--- config.mk ---
export PLATFORM = ihp-sg13g2
export DESIGN_NAME = micro_mult_seq
export DESIGN_NICKNAME = d
export VERILOG_FILES = /design/src/rtl/micro_mult_pkg.sv /design/src/rtl/micro_mult_step.sv /design/src/rtl/micro_mult_seq.sv
export SDC_FILE = /design/constraint.sdc
export NUM_CORES = 1
export LEC_CHECK = 0
export BUFFER_PORTS_ARGS = -buffer_cell sg13g2_buf_2
export CORE_ASPECT_RATIO = 0.75
export CORE_MARGIN = 20
export CORE_UTILIZATION = 33
export DETAILED_ROUTE_END_ITERATION = 10
export PLACE_DENSITY_LB_ADDON = 0.25
export SYNTH_ARGS = -nofsm -noshare
export SYNTH_HDL_FRONTEND = slang
export SYNTH_HIERARCHICAL = 1
export SYNTH_SLANG_ARGS = --single-unit
--- constraint.sdc ---
create_clock -name clk -period 4.5 [get_ports clk]
set_input_delay 1.125 -clock clk [delete_from_list [all_inputs] [get_ports clk]]
set_output_delay 1.125 -clock clk [all_outputs]
set_load 0.02 [all_outputs]
--- src/rtl/micro_mult_pkg.sv ---
// Shared types, default widths and operand-extension helper for the micro multiplier tile.
package micro_mult_pkg;

   typedef enum logic [1:0] {
      IDLE = 2'd0,
      RUN  = 2'd1,
      DONE = 2'd2
   } state_t;

   localparam int DEF_WIDTH = 4;
   localparam int DEF_ACC_W = 8;

   // Fill bit used above the operand MSB: sign copy for signed, zero for unsigned.
   function automatic logic ext_fill(input logic msb, input logic signed_mode);
      return signed_mode & msb;
   endfunction

endpackage

--- src/rtl/micro_mult_step.sv ---
// One combinational shift-add step; the last multiplier bit subtracts in signed mode
// because it carries negative weight in two's complement.
module micro_mult_step #(
   parameter int ACC_W = 8,
   parameter int IDX_W = 2
) (
   input  logic signed [ACC_W-1:0] partial,
   input  logic signed [ACC_W-1:0] ext_a,
   input  logic        [IDX_W-1:0] bit_idx,
   input  logic                    b_bit,
   input  logic                    last,
   input  logic                    signed_mode,
   output logic signed [ACC_W-1:0] next_partial
);

   logic signed [ACC_W-1:0] shifted;

   assign shifted = ext_a <<< bit_idx;

   always_comb begin
      next_partial = partial;
      if (b_bit) begin
         if (last && signed_mode) begin
            next_partial = partial - shifted;
         end else begin
            next_partial = partial + shifted;
         end
      end
   end

endmodule

--- src/rtl/micro_mult_seq.sv ---
// Sequential shift-add multiplier / MAC: one multiplier bit per clock, valid/ready on
// both sides, optional accumulation into an internal accumulator.
module micro_mult_seq
   import micro_mult_pkg::*;
#(
   parameter int WIDTH = DEF_WIDTH,
   parameter int ACC_W = DEF_ACC_W
) (
   input  logic             clk,
   input  logic             rst,
   input  logic             in_valid,
   output logic             in_ready,
   input  logic [WIDTH-1:0] a,
   input  logic [WIDTH-1:0] b,
   input  logic             signed_mode,
   input  logic             acc_en,
   input  logic             acc_clr,
   output logic             out_valid,
   input  logic             out_ready,
   output logic [ACC_W-1:0] result,
   output logic             busy
);

   localparam int IDX_W = $clog2(WIDTH);

   state_t                  state_q, state_d;
   logic        [IDX_W-1:0] cnt_q;
   logic        [WIDTH-1:0] b_q;
   logic signed [ACC_W-1:0] a_ext_q;
   logic signed [ACC_W-1:0] partial_q, partial_d;
   logic signed [ACC_W-1:0] acc_q, acc_d;
   logic signed [ACC_W-1:0] result_q;
   logic                    sgn_q, acc_en_q, acc_clr_q;
   logic                    last_bit;

   assign last_bit = (cnt_q == IDX_W'(WIDTH - 1));

   // b_q is shifted right each RUN edge, so bit 0 is always the current multiplier bit.
   micro_mult_step #(
      .ACC_W(ACC_W),
      .IDX_W(IDX_W)
   ) u_step (
      .partial     (partial_q),
      .ext_a       (a_ext_q),
      .bit_idx     (cnt_q),
      .b_bit       (b_q[0]),
      .last        (last_bit),
      .signed_mode (sgn_q),
      .next_partial(partial_d)
   );

   always_comb begin
      acc_d = acc_clr_q ? partial_d : acc_q + partial_d;
   end

   always_comb begin
      state_d = state_q;
      unique case (state_q)
         IDLE:    if (in_valid)  state_d = RUN;
         RUN:     if (last_bit)  state_d = DONE;
         DONE:    if (out_ready) state_d = IDLE;
         default: state_d = IDLE;
      endcase
   end

   assign in_ready  = (state_q == IDLE);
   assign out_valid = (state_q == DONE);
   assign busy      = (state_q != IDLE);
   assign result    = result_q;

   always_ff @(posedge clk) begin
      if (rst) begin
         state_q  <= IDLE;
         cnt_q    <= '0;
         acc_q    <= '0;
         result_q <= '0;
      end else begin
         state_q <= state_d;
         unique case (state_q)
            IDLE: begin
               if (in_valid) begin
                  a_ext_q   <= {{(ACC_W - WIDTH){ext_fill(a[WIDTH-1], signed_mode)}}, a};
                  b_q       <= b;
                  sgn_q     <= signed_mode;
                  acc_en_q  <= acc_en;
                  acc_clr_q <= acc_clr;
                  partial_q <= '0;
                  cnt_q     <= '0;
               end
            end
            RUN: begin
               partial_q <= partial_d;
               b_q       <= b_q >> 1;
               cnt_q     <= cnt_q + 1'b1;
               // Final bit: publish the product, folding it into the accumulator in MAC mode.
               if (last_bit) begin
                  if (acc_en_q) begin
                     acc_q    <= acc_d;
                     result_q <= acc_d;
                  end else begin
                     result_q <= partial_d;
                  end
               end
            end
            default: ;
         endcase
      end
   end

endmodule
==> results of run 1 <==
[where the power goes]
part	switching (mW)	internal, mW
logic	0.197	0.143
registers	0.0334	0.534
clock network	0.0965	0.147
total	0.327	0.824
[cells by family after synthesis]
logic type | count (synthesis)
flops | 40
simple gates | 164
mux | 12
buf+inv | 50
xor+xnor | 29
other cells | 1
compound gates | 98
[final cells by class]
class	instances	area, sq um
timing repair buffer	46	379.2
inverter	34	186.9
clock buffer	9	212.3
tie	40	290.3
sequential	40	1960
multi-input combinational	303	3204
fill	1074	10130
[through the flow]
| step | instances | hold WS, ps | setup slack [ps] | total power, mW |
|---|---|---|---|---|
| after floorplan | 433 | 263.3 | 1825 | 0.8522 |
| after global placement | 463 | 277.5 | 1618 | 0.9068 |
| after detailed placement | 463 | 285.4 | 1525 | 0.9106 |
| after CTS | 472 | 294.1 | 1479 | 1.158 |
| after global routing | 472 | 315.3 | 1171 | 1.215 |
| final | 472 | 289.1 | 1461 | 1.152 |
[how the worst max path moves through the flow]
stage / start / slack (ps) / endpoint
2_1_floorplan: cnt_q[1]$_SDFFE_PP0P_ / 1820 / acc_q[7]$_SDFFE_PP0P_
5_1_grt: cnt_q[0]$_SDFFE_PP0P_ / 1170 / result[7]$_SDFFE_PP0P_
4_1_cts: cnt_q[0]$_SDFFE_PP0P_ / 1480 / result[7]$_SDFFE_PP0P_
6_report: cnt_q[0]$_SDFFE_PP0P_ / 1460 / result[7]$_SDFFE_PP0P_
3_5_place_dp: cnt_q[0]$_SDFFE_PP0P_ / 1530 / result[7]$_SDFFE_PP0P_
3_3_place_gp: cnt_q[0]$_SDFFE_PP0P_ / 1620 / result[7]$_SDFFE_PP0P_
[cells in the mapped netlist (2+ instances only)]
cell,count
nor2_1,44
dfrbpq_1,40
nand2_1,34
inv_1,33
o21ai_1,32
a21oi_1,27
xnor2_1,22
nor3_1,19
nand3_1,18
a22oi_1,16
a21o_1,12
and2_1,10
a221oi_1,9
buf_1,8
nand2b_1,7
nor2b_1,7
xor2_1,7
mux2_1,6
mux4_1,6
buf_4,4
nand4_1,4
or2_1,4
or3_2,4
buf_8,3
a21oi_2,2
and3_1,2
or4_1,2
[worst max-delay path, cell delays in order (launching register included)]
cell and delay [ps]:
dfrbpq_1 220, buf_1 140, buf_1 270, mux4_1 310, and3_1 110, nor2_1 110, nand2_1 70, and2_2 110
a21o_1 120, o21ai_1 100, a21o_1 100, xnor2_1 150, or2_1 170, nand2_1 50, a221oi_1 50, nor3_2 210
buf_1 190, nand4_1 170, nand4_1 90, xnor2_1 100, a21oi_1 80
[sequential cells by signal (all words and copies together), names as in the netlist]
register and count:
acc_q 8, partial_q 8, result 8, a_ext_q 5
b_q 4, cnt_q 2, state_q 2, acc_clr_q 1
acc_en_q 1, sgn_q 1
[layer usage]
| metal | vias up | routed length (microns) | global-route usage, % |
|---|---|---|---|
| Metal2 | 1203 | 5241 | 11.28 |
| Metal4 | 2 | 93 | 0 |
| Metal1 | 1520 | - | - |
| Metal3 | 32 | 4918 | 8.504 |
| Metal5 | - | 1 | 0 |
==> flow_summary_export.csv, run 1 <==
group,metric,value,unit
floorplanning,die_area,28920,sq um
critical_path,cp-start-kind,"register",
critical_path,reg2reg_depth,20,
floorplanning,num_io_pins,26,
critical_path,worstSetupPathType,"register to register",
final_layout,design_area,6232,sq um
sta,rsz0062_at_grt,"false",
yosys,ys.flop_type,"dfrbpq_1",
route,via_per_inst,5.841,
worst_hold_path,hold_path.class,"register to register",
sta,hold_viol_final,0,
place,placed_area,6020,sq um
global_routing,grt_max_degree,9,
cts,cts_tree,"done",
yosys,netlist_instances,394,
global_routing,overflow,0,
cts,cts-resized-gates,0,
floorplanning,core,16360,sq um
yosys,syn-mean-instance-area,14.10,sq um
cts,cts_setup_buffers,0,
pwr,p_per_area,184.8,nW/um^2
sta,fin_skew,3.516,ps
cts,cts.sinks,40,
route,drt-total-wl,10260,microns
yosys,synth_compound_area_share,18.38,%
global_routing,grt_first_pass_wirelength,16620,microns
global_routing,grt_pass1_vias,2759,
critical_path,end_kind,"register",
route,drt_first_iter_violations,101,
sta,timing.final.crit_share,67.53,%
final_layout,area_growth,12.22,%
route,post_drt_wl_per_cell,21.73,microns
floorplanning,die_h,152.4,microns
pwr,peakVddDrop,0.003656,V
worst_hold_path,worstHoldStart,"b_q[1]$_DFFE_PP_",
sta,tightest_slew,352.2,ps
yosys,synthMuxAreaShare,6.077,%
status,run_status,"finished, final reports clean",
run,max-cap-violations,0,
sta,relSlewSlack,85.95,%
yosys,synth_area_leaders,"dfrbpq_1 35%, nor2_1 5.8%, xnor2_1 5.8%",
floorplanning,taps,0,
place,hpwl,8065,microns
global_routing,grt.total_usage,4.875,%
floorplanning,fp-row-count,29,
cts,numCtsBuffers,9,
cts,cts_buffer_depth,2,
final_layout,nNetsFinal,489,
sta,max_freq,329.1,MHz
floorplanning,dieWidth,189.8,microns
critical_path,required,4540,ps
critical_path,crit_path_max_fanout,8,
yosys,synth.distinct_cells,39,
cts,clk_latency,170,ps
final_layout,drive_above_1_share,9.958,%
final_layout,layout_common_cells,"44 x nor2_1, 40 x dfrbpq_1, 40 x tiehi",
yosys,synth_top_area_share,35.29,%
yosys,synth_seq_cells,40,
sta,drv_fanout,0,
pwr,leakage,653.8,nW
route,vias,2757,
place,gp_congestion,0.5059,
cts,hold_buffers,0,
sta,period_minus_slack,3039,ps
yosys,ys_seq_area_share,35.29,%
worst_hold_path,whs_path_depth,2,
yosys,netlist_area,5554,sq um
cts,clk_pin_slew_worst_paths,30,ps
final_layout,final_util,38.09,%
cts,cts-htree-levels,3,
sta,slew_viol_final,0,
sta,setup_viol,0,
cts,cts_root_buffer,"buf_8",
critical_path,regToRegEndpoint,"result[7]$_SDFFE_PP0P_",
critical_path,crit_arrival,3080,ps
critical_path,rrSetupSlack,1460,ps
yosys,synth_top_area_cell,"dfrbpq_1",
route,drc,0,
final_layout,layout_commonest_cell,"nor2_1",
worst_hold_path,min_to,"b_q[1]$_DFFE_PP_",
floorplanning,start_util,33.94,%
yosys,yosys.area_share.simple,25.65,%
yosys,yosys.area_share.xor_xnor,7.580,%
critical_path,reg2reg_from,"cnt_q[0]$_SDFFE_PP0P_",
yosys,synth_comb_area_leader,"simple AND/OR/NAND/NOR gates",
yosys,yosysWarningCount,4,
final_layout,antennaDiodeCount,0,
route,detail-route-antenna-nets,0,
place,io_buffers,25,
route,first_pass_iters,4,
global_routing,grt_antenna_before_repair,0,
sta,tns,0,ps
No activity file was read; power rests on OpenSTA's default activity.
==> inputs of run 2 (changes only) <==
Clock period 4.5 ns to 2.7 ns, I/O delays scaled along.
==> run 2 against run 1 <==
Net effect:
- count of clock-buffer cells in the layout stayed put
- routed wire length is 8.3% higher
- clock power grew 67%
- non-clock buffer count increased by 27
- utilization increased by 1.5 points
- sequential cell count unchanged
- global-route usage grew 0.42 points
- die area unchanged
- setup slack lost 1400 ps
- highest routed layer unchanged
==> flow_summary_export.csv, run 2 (same netlist as run 1, synthesis figures left out) <==
group,metric,value,unit
route,post_drt_wl_per_cell,22.25,microns
cts,cts_root_buffer,"buf_8",
place,hpwl,8650,microns
floorplanning,start_util,33.94,%
critical_path,path_common_cell,"o21ai_1",
cts,numCtsBuffers,9,
route,dr_wl_metal3,5360,microns
route,wl_metal4,318,microns
global_routing,overflow,0,
floorplanning,dieWidth,189.8,microns
critical_path,worstSetupPathType,"register to register",
critical_path,cp-start-kind,"register",
route,drt_first_iter_violations,123,
status,run_status,"finished, final reports clean",
sta,fin_skew,3.842,ps
floorplanning,taps,0,
global_routing,grt_max_degree,9,
route,drc,0,
final_layout,design_area,6472,sq um
sta,relSlewSlack,85.19,%
place,placed_area,6115,sq um
route,via_per_inst,6.022,
global_routing,grt_antenna_before_repair,0,
cts,cts_tree,"done",
final_layout,drive_above_1_share,12.42,%
global_routing,grt.total_usage,5.292,%
final_layout,area_growth,16.53,%
pwr,peakVddDrop,0.003873,V
sta,tns,0,ps
run,max-cap-violations,0,
cts,clk_pin_slew_worst_paths,30,ps
critical_path,cpPeakStageDelay,230,ps
cts,cts.sinks,40,
sta,hold_viol_final,0,
sta,rsz0062_at_grt,"true",
critical_path,crit_path_max_fanout,5,
floorplanning,die_h,152.4,microns
sta,tightest_slew,371.4,ps
final_layout,fin_cells,499,
place,gp_congestion,0.5123,
cts,hold_buffers,0,
cts,cts_buffer_depth,2,
pwr,p_per_area,305.3,nW/um^2
sta,setup_viol,0,
worst_hold_path,hold_path.class,"register to register",
pwr,leakage,640.1,nW
route,vias,3005,
sta,hold_ws,287.5,ps
floorplanning,die_area,28920,sq um
global_routing,grt_first_pass_wirelength,18250,microns
final_layout,nNetsFinal,516,
place,io_buffers,25,
floorplanning,num_io_pins,26,
route,drt-total-wl,11100,microns
sta,max_freq,376.9,MHz
sta,slew_viol_final,0,
sta,drv_fanout,0,
floorplanning,core,16360,sq um
final_layout,layout_commonest_cell,"nor2_1",
route,detail-route-antenna-nets,0,
cts,cts-htree-levels,3,
floorplanning,fp-row-count,29,
sta,timing.final.crit_share,98.27,%
critical_path,end_kind,"register",
global_routing,grt_pass1_vias,3016,
sta,period_minus_slack,2653,ps
route,drt-metal2-wl,5422,microns
route,first_pass_iters,4,
place,place_inst,476,
critical_path,cp_slowest_cell,"or4_1",
critical_path,crit_arrival,2700,ps
critical_path,required,2740,ps
critical_path,rrSetupSlack,50,ps
final_layout,antennaDiodeCount,0,
final_layout,layout_common_cells,"44 x nor2_1, 41 x buf_1, 40 x tiehi",
critical_path,path_cells,"and2_2 > nand2_2 > and4_2 > or4_1 > a221oi_1 > o21ai_1 > and2_2 > a21o_1 > o21ai_1 > a21o_1 > xnor2_1 > or2_1 > nand2_2 > a221oi_1 > nor3_2 > buf_2 > buf_2 > or3_2 > a21oi_1 > o21ai_1 > o21ai_1",
cts,clk_latency,170,ps
run 2: path summary, 6_finish.rpt:
kind | startpoint | endpoint | cells after the start
max | cnt_q[0]$_SDFFE_PP0P_ | acc_q[7]$_SDFFE_PP0P_ | 21
min | b_q[2]$_DFFE_PP_ | b_q[2]$_DFFE_PP_ | 2
max reg2reg | cnt_q[0]$_SDFFE_PP0P_ | acc_q[7]$_SDFFE_PP0P_ | 21
min reg2reg | b_q[2]$_DFFE_PP_ | b_q[2]$_DFFE_PP_ | 2
run 2: worst max-delay path: cells and delay by family (launching register included):
kind                   cells  cell delay, ps
AND/OR/NAND/NOR            9            1110
AO/OA/AOI/OAI              9             920
XOR/XNOR                   1             120
flip-flops                 1             180
buffers and inverters      2             180
run 2: report_power, final:
group	internal, mW	switching [mW]	total (mW)
logic	0.267	0.354	0.620
clock network	0.245	0.162	0.407
registers	0.891	0.0570	0.948
run 2: layout make-up:
type                            instances  area [sq um]
Inverter                               34         188.7
Clock buffer                            9         212.3
Tie cell                               40         290.3
Multi-Input combinational cell        303          3231
Sequential cell                        40          1961
Fill cell                            1059          9892
Timing Repair Buffer                   73         587.9
run 2: per-stage QoR:
stage | total power [mW] | util [%] | setup slack (ps)
after floorplan | 1.420 | - | 24.50
after global placement | 1.539 | 37.37 | 40.88
after detailed placement | 1.552 | 37.37 | -51.95
after CTS | 1.971 | 38.93 | 2.498
after global routing | 2.094 | 39.55 | -173.6
final | 1.976 | 39.55 | 46.58
run 2: metal layers:
| layer | vias to the layer above | global-route usage [%] | share of wire, % |
|---|---|---|---|
| Metal4 | 2 | 0.06149 | 2.9 |
| Metal1 | 1580 | - | - |
| Metal2 | 1349 | 12.05 | 49 |
| Metal3 | 74 | 9.335 | 48 |
| Metal5 | - | 0 | 0.018 |
run 2: what timing repair did:
action / in CTS / in global routing
setup buffers: 6 / 14
endpoints found under the setup margin: 2 / 7
pin swaps: 3 / 17
resized for setup: 0 / 15
==> inputs of run 3 (changes only) <==
Settings changed: CORE_UTILIZATION 33 to 55.
==> run 3 against run 2 <==
Net effect:
- critical path depth shrank 2
- register-to-register slack about the same
- count of clock-buffer cells in the layout unchanged
- sequential cell count stayed put
- routed wire length is 5.0% lower
- final cell count is the same
- final area decreased by 0.95%
- clock power shrank 37%
- die area is 31% lower
- fmax fell by 0.33%
- critical endpoint is now result[7]$_SDFFE_PP0P_
==> flow_summary_export.csv, run 3 (same netlist as run 1, synthesis figures left out) <==
group,metric,value,unit
critical_path,worstSetupPathType,"register to register",
pwr,p_per_area,286.9,nW/um^2
global_routing,grt.total_usage,7.262,%
sta,period_minus_slack,2662,ps
place,place_inst,475,
final_layout,layout_commonest_cell,"nor2_1",
final_layout,drive_above_1_share,12.42,%
sta,fin_skew,5.151,ps
worst_hold_path,hold_path.class,"register to register",
global_routing,overflow,0,
place,gp_congestion,0.4991,
floorplanning,dieWidth,156.0,microns
pwr,fin_total_pwr,1.839,mW
place,placed_area,6124,sq um
sta,rsz0062_at_grt,"true",
critical_path,required,2800,ps
worst_hold_path,whs_path_depth,2,
critical_path,cp-start-kind,"register",
sta,setup_viol,0,
final_layout,antennaDiodeCount,0,
sta,hold_ws,287.8,ps
final_layout,design_area,6410,sq um
route,wl_metal4,290,microns
route,drt-total-wl,10550,microns
critical_path,reg2reg_depth,19,
cts,cts_buffer_depth,2,
route,dr_wl_metal3,4685,microns
floorplanning,num_io_pins,26,
final_layout,nNetsFinal,516,
final_layout,fin_cells,499,
route,vias,2924,
global_routing,grt_pass1_vias,2936,
floorplanning,taps,0,
cts,cts.sinks,40,
global_routing,grt_max_degree,9,
sta,slew_viol_final,0,
floorplanning,die_h,127.0,microns
final_layout,final_util,66.64,%
global_routing,grt_antenna_before_repair,0,
floorplanning,core,9620,sq um
critical_path,crit_arrival,2760,ps
run,max-cap-violations,0,
sta,hold_viol_final,0,
cts,clk_latency,220,ps
cts,cts_tree,"done",
pwr,peakVddDrop,0.005373,V
place,io_buffers,25,
route,via_per_inst,5.860,
route,post_drt_wl_per_cell,21.14,microns
route,drt_first_iter_violations,141,
route,detail-route-antenna-nets,0,
route,drc,0,
floorplanning,die_area,19820,sq um
sta,drv_fanout,0,
route,first_pass_iters,4,
floorplanning,fp-row-count,22,
sta,tightest_slew,358.9,ps
critical_path,crit_path_max_fanout,8,
route,drt-metal2-wl,5572,microns
final_layout,layout_common_cells,"44 x nor2_1, 43 x buf_1, 40 x tiehi",
cts,numCtsBuffers,9,
pwr,leakage,229.7,nW
sta,relSlewSlack,85.69,%
cts,cts_root_buffer,"buf_4",
floorplanning,start_util,57.73,%
cts,hold_buffers,0,
cts,cts-htree-levels,3,
sta,timing.final.crit_share,98.60,%
global_routing,grt_first_pass_wirelength,17010,microns
place,hpwl,8030,microns
sta,max_freq,375.6,MHz
status,run_status,"finished, final reports clean",
cts,clk_pin_slew_worst_paths,40,ps
critical_path,end_kind,"register",
final_layout,area_growth,15.42,%
## run 3: cell types whose count changed in the layout (fill, tap and decap cells not counted), moves of 2 or more
cell,before,now
buf_4,0,10
buf_8,9,1
buf_2,32,28
buf_1,41,43
dfrbpq_1,39,37
dfrbpq_2,1,3
nand2_1,31,33
nand2_2,4,2
## run 3: timing repair
item / CTS / global route
pin swaps: 0 / 22
resized for setup: 1 / 13
cloned: 0 / 0
endpoints found under the hold margin: 0 / 0
setup buffers: 0 / 15
endpoints found under the setup margin: 3 / 7
## run 3: final cells by class
class	count	area (sq um)
inverters	34	188.7
fillers	494	3210
clock buffers	9	130.6
tie cells	40	290.3
repair buffers	73	604.2
multi-input cells	303	3231
flip-flops and latches	40	1965
## run 3: final timing paths
path                          from                endpoint  slack (ps)
max          cnt_q[0]$_SDFFE_PP0P_  result[7]$_SDFFE_PP0P_          40
min               b_q[1]$_DFFE_PP_        b_q[1]$_DFFE_PP_         290
max reg2reg  cnt_q[0]$_SDFFE_PP0P_  result[7]$_SDFFE_PP0P_          40
min reg2reg       b_q[1]$_DFFE_PP_        b_q[1]$_DFFE_PP_         290
## run 3: per-stage QoR
stage               setup WS [ps]  setup TNS (ps)
floorplan                   24.50               0
global placement            122.1               0
detailed placement          15.47               0
CTS                         1.667               0
global route               -172.5          -583.8
finish                      37.86               0
## run 3: critical path, cell delays in order, from the launching register on
cell and delay [ps]:
dfrbpq_2 210, and2_2 130, nand2_2 80, and4_2 110, or4_1 230, a221oi_1 190, o21ai_1 90, and2_2 100
a21o_1 120, o21ai_1 100, a21o_1 100, xnor2_1 120, or2_1 160, a21o_1 130, nor3_2 160, buf_8 130
nand4_1 130, nand4_1 90, xnor2_1 100, a21oi_1 70
## run 3: where the power goes
| part | internal (mW) | switching (mW) | total, mW |
|---|---|---|---|
| Sequential | 0.889 | 0.0575 | 0.947 |
| Clock | 0.122 | 0.134 | 0.256 |
| Combinational | 0.277 | 0.359 | 0.636 |
## run 3: routing by layer
layer	track usage, %	part of all wire [%]	vias up
Metal5	0	0	-
Metal4	0	2.7	0
Metal3	12.30	44	60
Metal2	17.35	53	1287
Metal1	-	-	1577
